This design was run with a modified .lib file in place of the original IHP SG13G2 PDK's. Gate delays, capacitances and power were changed (see the excerpt below), so these are not the results of the original IHP SG13G2. The PDK's .lef, .gds and wire RC files are unchanged.

==> src/rtl/voice_allocator.sv <==
// voice_allocator: assigns note events to voice slots (retrigger, free voice, else steal/drop).
// Define VOICE_ALLOC_STEAL_EN to steal the oldest voice when all are busy; default build drops the note.
//
// state  | meaning
// IDLE   | ready for an event; all_off_in honoured here
// SCAN   | examine one voice per cycle, index 0..NUM_VOICES-1
// COMMIT | apply the chosen update, pulse steal/drop, return to IDLE
module voice_allocator #(
    parameter int NUM_VOICES = 8,
    parameter int NOTE_WIDTH = 7,
    parameter int AGE_WIDTH  = 16
) (
    input  logic                             clk_in,
    input  logic                             rst_n_in,
    input  logic                             note_valid_in,
    output logic                             note_ready_out,
    input  logic                             note_on_in,
    input  logic [NOTE_WIDTH-1:0]            note_in,
    input  logic [6:0]                       velocity_in,
    input  logic                             all_off_in,
    output logic [NUM_VOICES-1:0]            gate_out,
    output logic [NUM_VOICES*NOTE_WIDTH-1:0] voice_note_out,
    output logic [NUM_VOICES*7-1:0]          voice_vel_out,
    output logic [$clog2(NUM_VOICES+1)-1:0]  active_count_out,
    output logic                             steal_out,
    output logic                             drop_out
);
    localparam int IDX_W = (NUM_VOICES > 1) ? $clog2(NUM_VOICES) : 1;
    localparam int CNT_W = $clog2(NUM_VOICES + 1);
    localparam logic [IDX_W-1:0] LAST_IDX = IDX_W'(NUM_VOICES - 1);

    typedef enum logic [1:0] {ST_IDLE, ST_SCAN, ST_COMMIT} state_t;
    state_t state_q, state_d;

    logic [NUM_VOICES-1:0] gate_q;
    logic [NOTE_WIDTH-1:0] note_q [NUM_VOICES];
    logic [6:0]            vel_q  [NUM_VOICES];

    logic                  ev_on_q;
    logic [NOTE_WIDTH-1:0] ev_note_q;
    logic [6:0]            ev_vel_q;

    logic [IDX_W-1:0]      scan_idx_q;
    logic                  match_found_q, free_found_q;
    logic [IDX_W-1:0]      match_idx_q, free_idx_q;
    logic [NUM_VOICES-1:0] off_mask_q;
    logic                  steal_q, drop_q;

    logic                  accept, panic, scan_hit;
    logic                  steal_en;
    logic [IDX_W-1:0]      victim_idx;
    logic                  do_assign, do_steal, do_drop;
    logic [IDX_W-1:0]      tgt_idx;

    always_ff @(posedge clk_in or negedge rst_n_in) begin
        if (!rst_n_in) state_q <= ST_IDLE;
        else           state_q <= state_d;
    end

    always_comb begin
        state_d        = state_q;
        note_ready_out = 1'b0;
        accept         = 1'b0;
        panic          = 1'b0;
        case (state_q)
            ST_IDLE: begin
                note_ready_out = 1'b1;
                panic          = all_off_in;
                accept         = note_valid_in && !all_off_in;
                if (accept) state_d = ST_SCAN;
            end
            ST_SCAN:   if (scan_idx_q == LAST_IDX) state_d = ST_COMMIT;
            ST_COMMIT: state_d = ST_IDLE;
            default:   state_d = ST_IDLE;
        endcase
    end

    assign scan_hit = gate_q[scan_idx_q] && (note_q[scan_idx_q] == ev_note_q);

`ifdef VOICE_ALLOC_STEAL_EN
    // Ages only influence which voice gets stolen, so they exist only in this build.
    logic [AGE_WIDTH-1:0] age_q [NUM_VOICES];
    logic                 old_found_q;
    logic [IDX_W-1:0]     old_idx_q;
    logic [AGE_WIDTH-1:0] old_age_q;

    always_ff @(posedge clk_in or negedge rst_n_in) begin
        if (!rst_n_in) begin
            for (int i = 0; i < NUM_VOICES; i++) age_q[i] <= '0;
            old_found_q <= 1'b0;
            old_idx_q   <= '0;
            old_age_q   <= '0;
        end else begin
            case (state_q)
                ST_IDLE: begin
                    if (panic) begin
                        for (int i = 0; i < NUM_VOICES; i++) age_q[i] <= '0;
                    end else if (accept) begin
                        old_found_q <= 1'b0;
                    end
                end
                ST_SCAN: begin
                    // Strict compare keeps the lowest index on equal ages.
                    if (gate_q[scan_idx_q] &&
                        (!old_found_q || age_q[scan_idx_q] > old_age_q)) begin
                        old_found_q <= 1'b1;
                        old_idx_q   <= scan_idx_q;
                        old_age_q   <= age_q[scan_idx_q];
                    end
                end
                ST_COMMIT: begin
                    if (do_assign) begin
                        for (int i = 0; i < NUM_VOICES; i++) begin
                            if (IDX_W'(i) == tgt_idx)
                                age_q[i] <= '0;
                            else if (gate_q[i] && age_q[i] != '1)
                                age_q[i] <= age_q[i] + AGE_WIDTH'(1);
                        end
                    end
                end
                default: ;
            endcase
        end
    end

    assign steal_en   = 1'b1;
    assign victim_idx = old_idx_q;
`else
    assign steal_en   = 1'b0;
    assign victim_idx = '0;
`endif

    always_comb begin
        do_assign = 1'b0;
        do_steal  = 1'b0;
        do_drop   = 1'b0;
        tgt_idx   = match_idx_q;
        if (ev_on_q) begin
            if (match_found_q) begin
                do_assign = 1'b1;
            end else if (free_found_q) begin
                do_assign = 1'b1;
                tgt_idx   = free_idx_q;
            end else if (steal_en) begin
                do_assign = 1'b1;
                do_steal  = 1'b1;
                tgt_idx   = victim_idx;
            end else begin
                do_drop   = 1'b1;
            end
        end
    end

    always_ff @(posedge clk_in or negedge rst_n_in) begin
        if (!rst_n_in) begin
            gate_q <= '0;
            for (int i = 0; i < NUM_VOICES; i++) begin
                note_q[i] <= '0;
                vel_q[i]  <= '0;
            end
            ev_on_q       <= 1'b0;
            ev_note_q     <= '0;
            ev_vel_q      <= '0;
            scan_idx_q    <= '0;
            match_found_q <= 1'b0;
            match_idx_q   <= '0;
            free_found_q  <= 1'b0;
            free_idx_q    <= '0;
            off_mask_q    <= '0;
            steal_q       <= 1'b0;
            drop_q        <= 1'b0;
        end else begin
            steal_q <= 1'b0;
            drop_q  <= 1'b0;
            case (state_q)
                ST_IDLE: begin
                    if (panic) begin
                        gate_q <= '0;
                    end else if (accept) begin
                        // A zero-velocity note-on is a note-off by MIDI convention.
                        ev_on_q       <= note_on_in && (velocity_in != 7'd0);
                        ev_note_q     <= note_in;
                        ev_vel_q      <= velocity_in;
                        scan_idx_q    <= '0;
                        match_found_q <= 1'b0;
                        free_found_q  <= 1'b0;
                        off_mask_q    <= '0;
                    end
                end
                ST_SCAN: begin
                    scan_idx_q <= scan_idx_q + IDX_W'(1);
                    if (scan_hit && !match_found_q) begin
                        match_found_q <= 1'b1;
                        match_idx_q   <= scan_idx_q;
                    end
                    if (!gate_q[scan_idx_q] && !free_found_q) begin
                        free_found_q <= 1'b1;
                        free_idx_q   <= scan_idx_q;
                    end
                    if (scan_hit) off_mask_q[scan_idx_q] <= 1'b1;
                end
                ST_COMMIT: begin
                    if (!ev_on_q) begin
                        gate_q <= gate_q & ~off_mask_q;
                    end else if (do_assign) begin
                        gate_q[tgt_idx] <= 1'b1;
                        note_q[tgt_idx] <= ev_note_q;
                        vel_q[tgt_idx]  <= ev_vel_q;
                    end
                    steal_q <= do_steal;
                    drop_q  <= do_drop;
                end
                default: ;
            endcase
        end
    end

    always_comb begin
        voice_note_out   = '0;
        voice_vel_out    = '0;
        active_count_out = '0;
        for (int i = 0; i < NUM_VOICES; i++) begin
            voice_note_out[i*NOTE_WIDTH +: NOTE_WIDTH] = note_q[i];
            voice_vel_out[i*7 +: 7]                    = vel_q[i];
            active_count_out = active_count_out + CNT_W'(gate_q[i]);
        end
    end

    assign gate_out  = gate_q;
    assign steal_out = steal_q;
    assign drop_out  = drop_q;

endmodule

==> config.mk <==
export PLATFORM = ihp-sg13g2
export DESIGN_NAME = voice_allocator
export DESIGN_NICKNAME = d
export VERILOG_FILES = /design/src/rtl/voice_allocator.sv
export SDC_FILE = /design/constraint.sdc
export NUM_CORES = 1
export LEC_CHECK = 0
export BUFFER_PORTS_ARGS = -buffer_cell sg13g2_buf_2
export CAP_MARGIN = 30
export CORE_ASPECT_RATIO = 0.7
export CORE_UTILIZATION = 50
export DETAILED_ROUTE_END_ITERATION = 12
export LIB_FILES = /design/modified/sg13g2_stdcell_typ_1p20V_25C.lib
export PLACE_DENSITY = 0.86
export SKIP_LAST_GASP = 1
export SLEW_MARGIN = 20
export SYNTH_ARGS = -nofsm -noshare
export SYNTH_HDL_FRONTEND = slang
export SYNTH_SLANG_ARGS = --single-unit
==> constraint.sdc <==
create_clock -name clk_in -period 2.1 [get_ports clk_in]
set_input_delay 0.105 -clock clk_in [delete_from_list [all_inputs] [get_ports clk_in]]
set_output_delay 0.105 -clock clk_in [all_outputs]
set_load 0.01 [all_outputs]
==> ihp-sg13g2_excerpts/config.mk <==
# Some lines of ihp-sg13g2/config.mk
# A value set with ?= is a default, which the design's own settings replace.
export DONT_USE_CELLS += \
sg13g2_lgcp_1 \
sg13g2_sighold \
sg13g2_slgcp_1 \
sg13g2_dfrbp_2
export IO_PLACER_V ?= Metal2
export IO_PLACER_H ?= Metal3
export CORE_MARGIN ?= 17.5
export PLACE_DENSITY ?= 0.65
export MIN_ROUTING_LAYER    ?= Metal2
export MAX_ROUTING_LAYER    ?= Metal5
==> ihp-sg13g2_excerpts/tech.lef <==
# Some lines of ihp-sg13g2/lef/sg13g2_tech.lef
LAYER Metal2
  TYPE ROUTING ;
  DIRECTION VERTICAL ;
  PITCH 0.48 ;
  WIDTH 0.20 ;
END Metal2
LAYER Metal3
  TYPE ROUTING ;
  DIRECTION HORIZONTAL ;
  PITCH 0.42 ;
  WIDTH 0.20 ;
END Metal3
LAYER Metal4
  TYPE ROUTING ;
  DIRECTION VERTICAL ;
  PITCH 0.48 ;
  WIDTH 0.20 ;
END Metal4
LAYER Metal5
  TYPE ROUTING ;
  DIRECTION HORIZONTAL ;
  PITCH 0.42 ;
  WIDTH 0.20 ;
END Metal5
# Some lines of ihp-sg13g2/lef/sg13g2_stdcell.lef
SITE CoreSite
  CLASS CORE ;
  SIZE 0.48 BY 3.78 ;
END CoreSite
==> ihp-sg13g2_excerpts/setRC.tcl <==
# Some lines of ihp-sg13g2/setRC.tcl
# Resistance in kohm and capacitance in pF, per um of wire. Final timing uses extracted values instead.
set_layer_rc -layer Metal2 -resistance 2.53519E-03 -capacitance 1.69121E-04
set_layer_rc -layer Metal3 -resistance 1.54329E-03 -capacitance 1.82832E-04
set_layer_rc -layer Metal4 -resistance 6.31424E-04 -capacitance 1.66454E-04
set_layer_rc -layer Metal5 -resistance 6.84051E-04 -capacitance 8.57431E-05
set_wire_rc -signal -resistance 2.07259E-03 -capacitance 1.73072E-04
set_wire_rc -clock -resistance 2.48603E-03 -capacitance 1.44812E-04
==> ihp-sg13g2_excerpts/modified/cells.lib <==
/* Modified .lib (not the original IHP SG13G2 values) */
/* Excerpt of the modified library that the flow read. It holds, for a selection of cell families,
   the type with the most instances after synthesis. Some cells of the worst setup path after
   synthesis are included. Delay tables are given for some arcs of that path, cut to the rows and
   columns near its slews and loads. Of an arc's conditions, only those that set its delay on the
   path are kept. The other tables are samples, cut to their first index points. Other cells,
   attributes and tables are omitted. */
/* /design/modified/sg13g2_stdcell_typ_1p20V_25C.lib (modified) */
library (sg13g2_stdcell_typ_1p20V_25C) {
  delay_model : table_lookup;
  capacitive_load_unit (1,pf);
  leakage_power_unit : "1pW";
  time_unit : "1ns";
  voltage_unit : "1V";
  nom_voltage : 1.2;
  power_lut_template (POWER_7x7ds1) {
    variable_1 : input_transition_time;
    variable_2 : total_output_net_capacitance;
  }
  lu_table_template (TIMING_DELAY_7x7ds1) {
    variable_1 : input_net_transition;
    variable_2 : total_output_net_capacitance;
  }
  power_lut_template (passive_POWER_7x1ds1) {
    variable_1 : input_transition_time;
  }
  cell (sg13g2_a21oi_1) {
    area : 9.072;
    cell_leakage_power : 131.649;
    pin (Y) {
      direction : "output";
      function : "!((A1*A2)+B1)";
    }
    pin (A1) {
      direction : "input";
      capacitance : 0.00283308;
      rise_capacitance : 0.00280676;
      fall_capacitance : 0.0028594;
    }
    pin (A2) {
      direction : "input";
      capacitance : 0.00286652;
      rise_capacitance : 0.00291007;
      fall_capacitance : 0.00282297;
    }
    pin (B1) {
      direction : "input";
      capacitance : 0.00270559;
      rise_capacitance : 0.00277187;
      fall_capacitance : 0.00263932;
    }
  }
  cell (sg13g2_a21oi_2) {
    area : 14.5152;
    pin (Y) {
      direction : "output";
      function : "!((A1*A2)+B1)";
      timing () {
        related_pin : "B1";
        timing_sense : negative_unate;
        timing_type : combinational;
        when : "(A1 * !A2)";
        cell_rise (TIMING_DELAY_7x7ds1) {
          index_1 ("0.0186, 0.0966");
          index_2 ("0.001, 0.0468");
          values ( \
            "0.049445, 0.217954", \
            "0.0812468, 0.261294" \
          );
        }
      }
    }
    pin (A1) {
      direction : "input";
      capacitance : 0.00546426;
      rise_capacitance : 0.00541262;
      fall_capacitance : 0.00551588;
    }
    pin (A2) {
      direction : "input";
      capacitance : 0.00571546;
      rise_capacitance : 0.00580108;
      fall_capacitance : 0.00562985;
    }
    pin (B1) {
      direction : "input";
      capacitance : 0.0053017;
      rise_capacitance : 0.00543475;
      fall_capacitance : 0.00516865;
    }
  }
  cell (sg13g2_and2_1) {
    area : 9.072;
    cell_leakage_power : 352.282;
    pin (X) {
      direction : "output";
      function : "(A*B)";
      timing () {
        related_pin : "A";
        timing_sense : positive_unate;
        timing_type : combinational;
        cell_rise (TIMING_DELAY_7x7ds1) {
          index_1 ("0.0186, 0.0966, 0.174");
          index_2 ("0.001, 0.0234, 0.039");
          values ( \
            "0.0808829, 0.1648, 0.218118", \
            "0.120154, 0.205259, 0.258484", \
            "0.145925, 0.232038, 0.285539" \
          );
        }
      }
    }
    pin (A) {
      direction : "input";
      capacitance : 0.00300022;
      rise_capacitance : 0.00300236;
      fall_capacitance : 0.00299807;
    }
    pin (B) {
      direction : "input";
      capacitance : 0.00299262;
      rise_capacitance : 0.00305561;
      fall_capacitance : 0.00292963;
    }
  }
  cell (sg13g2_buf_1) {
    area : 7.2576;
    cell_leakage_power : 163.269;
    pin (X) {
      direction : "output";
      function : "A";
    }
    pin (A) {
      direction : "input";
      capacitance : 0.00248973;
      rise_capacitance : 0.002522;
      fall_capacitance : 0.00245746;
    }
  }
  cell (sg13g2_buf_16) {
    area : 45.36;
    pin (X) {
      direction : "output";
      function : "A";
      timing () {
        related_pin : "A";
        timing_sense : positive_unate;
        timing_type : combinational;
        cell_rise (TIMING_DELAY_7x7ds1) {
          index_1 ("0.0186, 0.0966");
          index_2 ("0.001, 0.3744, 0.624");
          values ( \
            "0.0856335, 0.198811, 0.266225", \
            "0.143223, 0.258227, 0.325498" \
          );
        }
      }
    }
    pin (A) {
      direction : "input";
      capacitance : 0.0187549;
      rise_capacitance : 0.0190694;
      fall_capacitance : 0.0184404;
    }
  }
  cell (sg13g2_dfrbpq_1) {
    area : 48.9888;
    cell_leakage_power : 862.772;
    pin (Q) {
      direction : "output";
      function : "IQ";
      timing () {
        related_pin : "CLK";
        timing_sense : non_unate;
        timing_type : rising_edge;
        cell_rise (TIMING_DELAY_7x7ds1) {
          index_1 ("0.0186, 0.0966, 0.174");
          index_2 ("0.001, 0.0234");
          values ( \
            "0.156312, 0.221556", \
            "0.193883, 0.259702", \
            "0.219552, 0.28525" \
          );
        }
      }
    }
    pin (CLK) {
      direction : "input";
      capacitance : 0.00224344;
      rise_capacitance : 0.00240517;
      fall_capacitance : 0.00205475;
      internal_power () {
        rise_power (passive_POWER_7x1ds1) {
          index_1 ("0.0186, 0.0966");
          values ( \
            "0.0109363, 0.0105539" \
          );
        }
      }
    }
    pin (D) {
      direction : "input";
      capacitance : 0.00114989;
      rise_capacitance : 0.00114172;
      fall_capacitance : 0.00115807;
    }
    pin (RESET_B) {
      direction : "input";
      capacitance : 0.00412019;
      rise_capacitance : 0.00412824;
      fall_capacitance : 0.00411349;
    }
    ff (IQ,IQN) {
      clear : "RESET_B'";
      clocked_on : "CLK";
      next_state : "D";
    }
  }
  cell (sg13g2_inv_1) {
    area : 5.4432;
    cell_leakage_power : 122.856;
    pin (Y) {
      direction : "output";
      function : "!(A)";
      timing () {
        related_pin : "A";
        timing_sense : negative_unate;
        timing_type : combinational;
        cell_rise (TIMING_DELAY_7x7ds1) {
          index_1 ("0.0186, 0.0966, 0.174");
          index_2 ("0.001, 0.0234");
          values ( \
            "0.0345487, 0.142627", \
            "0.0669201, 0.213997", \
            "0.0830916, 0.27053" \
          );
        }
      }
    }
    pin (A) {
      direction : "input";
      capacitance : 0.00237998;
      rise_capacitance : 0.00242294;
      fall_capacitance : 0.00233704;
    }
  }
  cell (sg13g2_mux2_1) {
    area : 18.144;
    cell_leakage_power : 391.679;
    pin (X) {
      direction : "output";
      function : "(!S*A0)+(S*A1)";
      timing () {
        related_pin : "S";
        timing_sense : negative_unate;
        timing_type : combinational;
        when : "(A0 * !A1)";
        cell_fall (TIMING_DELAY_7x7ds1) {
          index_1 ("0.0186, 0.0966, 0.174, 0.3294, 0.6408");
          index_2 ("0.001, 0.0234");
          values ( \
            "0.241176, 0.35615", \
            "0.299266, 0.414115", \
            "0.336283, 0.450926", \
            "0.389381, 0.504188", \
            "0.467046, 0.581894" \
          );
        }
      }
      internal_power () {
        related_pin : "S";
        rise_power (POWER_7x7ds1) {
          index_1 ("0.0186, 0.0966");
          index_2 ("0.001, 0.0234");
          values ( \
            "0.00717065, 0.00747132", \
            "0.00709849, 0.00738392" \
          );
        }
      }
    }
    pin (A0) {
      direction : "input";
      capacitance : 0.00280836;
      rise_capacitance : 0.00285124;
      fall_capacitance : 0.00276546;
    }
    pin (A1) {
      direction : "input";
      capacitance : 0.00291346;
      rise_capacitance : 0.00295617;
      fall_capacitance : 0.00287074;
    }
    pin (S) {
      direction : "input";
      capacitance : 0.00510081;
      rise_capacitance : 0.00514756;
      fall_capacitance : 0.00505407;
    }
  }
  cell (sg13g2_nand2_1) {
    area : 7.2576;
    cell_leakage_power : 129.993;
    pin (Y) {
      direction : "output";
      function : "!(A*B)";
    }
    pin (A) {
      direction : "input";
      capacitance : 0.00308795;
      rise_capacitance : 0.00313257;
      fall_capacitance : 0.00304332;
    }
    pin (B) {
      direction : "input";
      capacitance : 0.00318659;
      rise_capacitance : 0.00331275;
      fall_capacitance : 0.00306041;
    }
  }
  cell (sg13g2_nand4_1) {
    area : 10.8864;
    pin (Y) {
      direction : "output";
      function : "!(A*B*C*D)";
      timing () {
        related_pin : "D";
        timing_sense : negative_unate;
        timing_type : combinational;
        cell_fall (TIMING_DELAY_7x7ds1) {
          index_1 ("0.0966, 0.174");
          index_2 ("0.001, 0.0234");
          values ( \
            "0.115322, 0.307384", \
            "0.13409, 0.332242" \
          );
        }
      }
    }
    pin (A) {
      direction : "input";
      capacitance : 0.003072;
      rise_capacitance : 0.00310564;
      fall_capacitance : 0.00303835;
    }
    pin (B) {
      direction : "input";
      capacitance : 0.00322106;
      rise_capacitance : 0.00332447;
      fall_capacitance : 0.00311765;
    }
    pin (C) {
      direction : "input";
      capacitance : 0.0032411;
      rise_capacitance : 0.00335811;
      fall_capacitance : 0.0031241;
    }
    pin (D) {
      direction : "input";
      capacitance : 0.00320929;
      rise_capacitance : 0.00333976;
      fall_capacitance : 0.00307884;
    }
  }
  cell (sg13g2_nor2_1) {
    area : 7.2576;
    cell_leakage_power : 211.455;
    pin (Y) {
      direction : "output";
      function : "!(A+B)";
    }
    pin (A) {
      direction : "input";
      capacitance : 0.003588;
      rise_capacitance : 0.00355437;
      fall_capacitance : 0.00362163;
    }
    pin (B) {
      direction : "input";
      capacitance : 0.00344449;
      rise_capacitance : 0.00353147;
      fall_capacitance : 0.0033575;
    }
  }
  cell (sg13g2_nor4_2) {
    area : 21.7728;
    pin (Y) {
      direction : "output";
      function : "!(A+B+C+D)";
      timing () {
        related_pin : "B";
        timing_sense : negative_unate;
        timing_type : combinational;
        cell_rise (TIMING_DELAY_7x7ds1) {
          index_1 ("0.0966, 0.174");
          index_2 ("0.001, 0.0468, 0.078");
          values ( \
            "0.16208, 0.501727, 0.729133", \
            "0.182389, 0.527845, 0.755732" \
          );
        }
      }
    }
    pin (A) {
      direction : "input";
      capacitance : 0.00679548;
      rise_capacitance : 0.00671697;
      fall_capacitance : 0.00687397;
    }
    pin (B) {
      direction : "input";
      capacitance : 0.00674625;
      rise_capacitance : 0.00672578;
      fall_capacitance : 0.00676671;
    }
    pin (C) {
      direction : "input";
      capacitance : 0.00669303;
      rise_capacitance : 0.00672618;
      fall_capacitance : 0.00665988;
    }
    pin (D) {
      direction : "input";
      capacitance : 0.00653008;
      rise_capacitance : 0.00674804;
      fall_capacitance : 0.00631213;
    }
  }
  cell (sg13g2_o21ai_1) {
    area : 9.072;
    cell_leakage_power : 233.018;
    pin (Y) {
      direction : "output";
      function : "!((A1+A2)*B1)";
      timing () {
        related_pin : "A1";
        timing_sense : negative_unate;
        timing_type : combinational;
        cell_rise (TIMING_DELAY_7x7ds1) {
          index_1 ("0.0186, 0.0966, 0.174");
          index_2 ("0.001, 0.0234");
          values ( \
            "0.0641678, 0.214682", \
            "0.0915344, 0.245791", \
            "0.109329, 0.272414" \
          );
        }
      }
      internal_power () {
        related_pin : "B1";
        rise_power (POWER_7x7ds1) {
          index_1 ("0.0186, 0.0966, 0.174");
          index_2 ("0.001, 0.0234");
          values ( \
            "0.00139817, 0.00182217", \
            "0.00127155, 0.00162731", \
            "0.00139397, 0.00150788" \
          );
        }
      }
    }
    pin (A1) {
      direction : "input";
      capacitance : 0.00354013;
      rise_capacitance : 0.00363739;
      fall_capacitance : 0.00344287;
    }
    pin (A2) {
      direction : "input";
      capacitance : 0.00350763;
      rise_capacitance : 0.00370392;
      fall_capacitance : 0.00331134;
    }
    pin (B1) {
      direction : "input";
      capacitance : 0.00337011;
      rise_capacitance : 0.0034646;
      fall_capacitance : 0.00327562;
    }
  }
  cell (sg13g2_or3_1) {
    area : 12.7008;
    cell_leakage_power : 145.088;
    pin (X) {
      direction : "output";
      function : "(A+B+C)";
      timing () {
        related_pin : "A";
        timing_sense : positive_unate;
        timing_type : combinational;
        cell_rise (TIMING_DELAY_7x7ds1) {
          index_1 ("0.0186, 0.0966, 0.174");
          index_2 ("0.001, 0.0234");
          values ( \
            "0.119429, 0.244564", \
            "0.195068, 0.320932", \
            "0.246492, 0.374377" \
          );
        }
      }
    }
    pin (A) {
      direction : "input";
      capacitance : 0.00243858;
      rise_capacitance : 0.00244852;
      fall_capacitance : 0.00242864;
    }
    pin (B) {
      direction : "input";
      capacitance : 0.00237597;
      rise_capacitance : 0.00241052;
      fall_capacitance : 0.00234143;
    }
    pin (C) {
      direction : "input";
      capacitance : 0.0022589;
      rise_capacitance : 0.00234943;
      fall_capacitance : 0.00216837;
    }
  }
  cell (sg13g2_tielo) {
    area : 7.2576;
    cell_leakage_power : 68.2606;
    pin (L_LO) {
      direction : "output";
      function : "0";
    }
  }
  cell (sg13g2_xnor2_1) {
    area : 14.5152;
    cell_leakage_power : 354.476;
    pin (Y) {
      direction : "output";
      function : "!(A^B)";
    }
    pin (A) {
      direction : "input";
      capacitance : 0.00618397;
      rise_capacitance : 0.00622048;
      fall_capacitance : 0.00614746;
    }
    pin (B) {
      direction : "input";
      capacitance : 0.00559714;
      rise_capacitance : 0.00562057;
      fall_capacitance : 0.00557371;
    }
  }
  cell (sg13g2_xor2_1) {
    area : 14.5152;
    pin (X) {
      direction : "output";
      function : "(A^B)";
      timing () {
        related_pin : "B";
        timing_sense : positive_unate;
        timing_type : combinational;
        when : "!A";
        cell_rise (TIMING_DELAY_7x7ds1) {
          index_1 ("0.0186, 0.0966, 0.174");
          index_2 ("0.001, 0.0234");
          values ( \
            "0.131751, 0.357891", \
            "0.18687, 0.416831", \
            "0.224344, 0.454439" \
          );
        }
      }
    }
    pin (A) {
      direction : "input";
      capacitance : 0.0063198;
      rise_capacitance : 0.00639502;
      fall_capacitance : 0.00624457;
    }
    pin (B) {
      direction : "input";
      capacitance : 0.00564917;
      rise_capacitance : 0.00573845;
      fall_capacitance : 0.0055599;
    }
  }
}
(results with the modified .lib)
### Use of the excerpt's cells after synthesis

Cells by type
* dfrbpq_1: count 157, area of all instances 7691.2 µm²
* mux2_1: count 142, area of all instances 2576.4 µm²
* o21ai_1: count 33, area of all instances 299.4 µm²
* nand2_1: count 32, area of all instances 232.2 µm²
* a21oi_1: count 21, area of all instances 190.5 µm²
* buf_1: count 18, area of all instances 130.6 µm²
* inv_1: count 17, area of all instances 92.5 µm²
* nor2_1: count 14, area of all instances 101.6 µm²
* xnor2_1: count 11, area of all instances 159.7 µm²
* and2_1: count 9, area of all instances 81.6 µm²
* or3_1: count 4, area of all instances 50.8 µm²
* xor2_1: count 3, area of all instances 43.5 µm²
* nand4_1: count 3, area of all instances 32.7 µm²
* buf_16: count 1, area of all instances 45.4 µm²
* nor4_2: count 1, area of all instances 21.8 µm²
* a21oi_2: count 1, area of all instances 14.5 µm²
* tielo: count 1, area of all instances 7.3 µm²
* types not in the excerpt (21): count 101, area of all instances 1458.4 µm²
* total: count 569, area of all instances 13230.2 µm²

### Worst setup path after synthesis, arc by arc

No wires, ideal clock.

* path type: register to register
* clock arrival at the launching flip-flop: 0.0000 ns

Arcs
* dfrbpq_1: arc CLK to Q, edge in and out rise to rise, input transition 0.0000 ns, fanout 1, load 0.0191 pF, cell delay 0.1999 ns
* buf_16: arc A to X, edge in and out rise to rise, input transition 0.0865 ns, fanout 10, load 0.0750 pF, cell delay 0.1585 ns
* mux2_1: arc S to X, edge in and out rise to fall, input transition 0.0539 ns, fanout 1, load 0.0028 pF, cell delay 0.2765 ns
* mux4_1: arc A2 to X, edge in and out fall to fall, input transition 0.0616 ns, fanout 1, load 0.0052 pF, cell delay 0.3525 ns
* a21oi_2: arc B1 to Y, edge in and out fall to rise, input transition 0.0787 ns, fanout 1, load 0.0057 pF, cell delay 0.0923 ns
* xor2_1: arc B to X, edge in and out rise to rise, input transition 0.0730 ns, fanout 1, load 0.0033 pF, cell delay 0.1941 ns
* nand4_1: arc D to Y, edge in and out rise to fall, input transition 0.1017 ns, fanout 2, load 0.0092 pF, cell delay 0.1870 ns
* nor4_2: arc B to Y, edge in and out fall to rise, input transition 0.1552 ns, fanout 3, load 0.0154 pF, cell delay 0.2859 ns
* mux2_1: arc S to X, edge in and out rise to fall, input transition 0.2459 ns, fanout 1, load 0.0012 pF, cell delay 0.3616 ns

* arrival time: 2.1084 ns
* required time: 1.9701 ns
* path slack: -0.1383 ns

(results with the modified .lib)
==> flow_metrics.tcl <==
set metrics [dict create \
    status "complete, but fails checks" \
    violations "max-fanout violations, negative setup slack" \
    critPathKind "reg -> reg" \
    grt_use_total_pct 10.5 \
    critPathLaunchType "flip-flop" \
    setup_viol 20 \
    final_core_util_pct 67.0 \
    hold_viol 0 \
    chipWidth_um 229 \
    routedWlPerCell_um 34.9 \
    worst_hold_path_type "in -> async" \
    cts.reportedPaths.clkPinSlew_ns 0.04 \
    powerDensity_nw_per_um2 656 \
    ant_nets 0 \
    fmax_mhz 383 \
    layout_common_cells "buf_2, dfrbpq_1, mux2_1" \
    critPathCaptureType "flip-flop" \
    finalMaxSlewViolations 0 \
    synthMuxAreaShare_pct 22.2 \
    syn2layout_area_growth_pct 29.8 \
    final_common_cell "buf_2" \
    synth.net_count 588 \
    ys_ff_latch 157 \
    synth_area_um2 13200 \
    setup_tns_ns -7.81 \
    drt_first_pass_iters 5 \
    reg2reg_to "off_mask_q[6]$_DFFE_PN0P_" \
    worstMarginPinSlew_ns 0.345 \
    gr-total-overflow 0 \
    cts_buffers 49 \
    fin_skew_ns 0.0103 \
    worstPathArrival_ns 3.10 \
    placementRows 35 \
    clk-insertion-delay-late_ns 0.63 \
    core-area_um2 25700 \
    grt_start_max_net_pins 17 \
    cts_max_path_buffers 3 \
    fin_crit_sh_pct 124 \
    relSlewSlack_pct 86.2 \
    ys_seq_area_share_pct 58.1 \
    htreeDepth 5 \
    worstRegToRegCells 9 \
    cts-root-buf "buf_8" \
    synth_comb_area_leader "multiplexers" \
    start_util_pct 51.6 \
    dp_hpwl_mm 23.5 \
    dr.first_iter.drc_count 438 \
    post-route-drc-count 0 \
    synth-simple-area-share_pct 7.17 \
    critPathRequiredTime_ns 2.59 \
    grt_setup_unrepaired "true" \
    routabilityCongestion 0.559 \
    ir_drop_uv 10700 \
    drv_fanout 1 \
    routed_wl_mm 31.0 \
    setup_slack_ns -0.509 \
    p_leak_nw 923 \
    grt_pass1_vias 6054 \
    vias 5727 \
    taps 0 \
    synth-xor-area-share_pct 1.54 \
    cp_max_fo 8 \
    cts_sinks 157 \
    synth_cells 569 \
    antenna_found_initial 0 \
    grt_first_pass_wirelength_mm 46.7 \
    synth-compound-area-share_pct 5.15 \
    synth_area_per_cell_um2 23.3 \
    n_antenna_cell 0 \
    viasPerCell 6.43 \
    synth.yosys.warnings 1 \
    die_h_um 171 \
    drive_gt1_share_pct 30.3 \
    fin_nets 907 \
    timing.rr.start "scan_idx_q[1]$_DFFE_PN0P_" \
    r2r_slack_ns -0.51 \
    io_pins 146 \
    port_buffers 144 \
    cts_tree "done" \
    synth.distinct_cells 38 \
    cap_violations 0 \
    fin_crit_ns 2.61 \
    die_area_um2 39300 \
]
## stage by stage
stage / worst slack, ns / power (mW) / instance area (um^2) / hold WS [ns] / cells
2_1_floorplan: -0.0993 / 6.23 / 13200 / 0.202 / 569
3_3_place_gp: -0.250 / 6.74 / 15100 / 0.274 / 805
3_5_place_dp: -0.409 / 6.84 / 15100 / 0.277 / 805
4_1_cts: -0.454 / 11.1 / 17100 / 0.0892 / 885
5_1_grt: -0.629 / 11.6 / 17200 / 0.100 / 890
6_report: -0.509 / 11.3 / 17200 / 0.108 / 890
## power breakdown
group          switching [mW]  internal, mW
clock network           0.995          3.20
registers               0.293          4.56
logic                    1.07          1.15
total                    2.36          8.90
## worst max path at each step
stage	from	endpoint	slack, ns
6_report	scan_idx_q[1]$_DFFE_PN0P_	off_mask_q[6]$_DFFE_PN0P_	-0.51
5_1_grt	scan_idx_q[1]$_DFFE_PN0P_	off_mask_q[5]$_DFFE_PN0P_	-0.63
4_1_cts	scan_idx_q[1]$_DFFE_PN0P_	match_idx_q[2]$_DFFE_PN0P_	-0.45
3_5_place_dp	scan_idx_q[1]$_DFFE_PN0P_	off_mask_q[5]$_DFFE_PN0P_	-0.41
3_3_place_gp	scan_idx_q[1]$_DFFE_PN0P_	off_mask_q[7]$_DFFE_PN0P_	-0.25
2_1_floorplan	scan_idx_q[1]$_DFFE_PN0P_	match_idx_q[2]$_DFFE_PN0P_	-0.1
## layer usage
layer	wire length (um)	share of wire, %	GRT usage [%]	up-vias
Metal2	15700	51	25.6	2741
Metal4	1150	3.7	0.371	4
Metal3	14100	45	16.8	206
Metal1	-	-	-	2776
Metal5	38	0.12	0	-
## cell type report
class                   count  area [um^2]
repair buffers            312         2980
multi-input cells         345         4820
flip-flops and latches    157         7700
clock buffers              49         1500
clock inverters             4         21.8
tie cells                   1         7.26
inverters                  22          140
fillers                  1060         8480
## logic make-up (layout without fill, tap and decap cells)
family,Yosys count,after routing
and+or+nand+nor,107,107
AOI/OAI and AO/OA,70,70
muxes,154,154
xor gates and xnor gates,14,14
other,1,1
DFF,157,157
buffers and inverters,66,387
## repair_timing
action,in CTS,in global routing
hold endpoints to repair,16,0
setup buffers,8,5
cloned,0,0
hold buffers,19,0
endpoints found under the setup margin,86,126
pin swaps,11,10
gates resized for setup,27,18
## synthesized netlist by cell type (all sizes together)
library cell    n  area [um^2]
a22oi          10          108
nor2b          11          103
mux4            7          267
or2             2         18.1
nor4            3         43.5
nor2           18          145
tielo           1         7.26
mux2          147         2680
nand4           3         32.7
nor3            5         52.6
inv            22          140
dfrbpq        157         7690
and3            1         12.7
or3             4         50.8
a221oi          3         43.5
a21o            2         25.4
buf            44          615
a21oi          22          205
nand2          34          254
nand3          13          118
nand2b          4         36.3
and2            9         81.6
xor2            3         43.5
xnor2          11          160
o21ai          33          299
## worst max-delay path, cell delays in order (launching register included)
cell and delay, ns:
dfrbpq_2 0.24, buf_8 0.16, mux2_1 0.28, mux2_1 0.23
a221oi_1 0.23, xor2_1 0.28, nand4_1 0.28, or3_1 0.44
buf_4 0.22, o21ai_1 0.11
## flip-flops by register name, indices dropped and copies added, names as in the netlist
signal          cells
match_idx_q         3
ev_note_q           7
scan_idx_q          3
ev_vel_q            7
free_idx_q          3
voice_vel_out      56
free_found_q        1
match_found_q       1
ev_on_q             1
state_q             2
gate_out            8
drop_out            1
off_mask_q          8
voice_note_out     56
No activity file was read; power rests on OpenSTA's default activity.
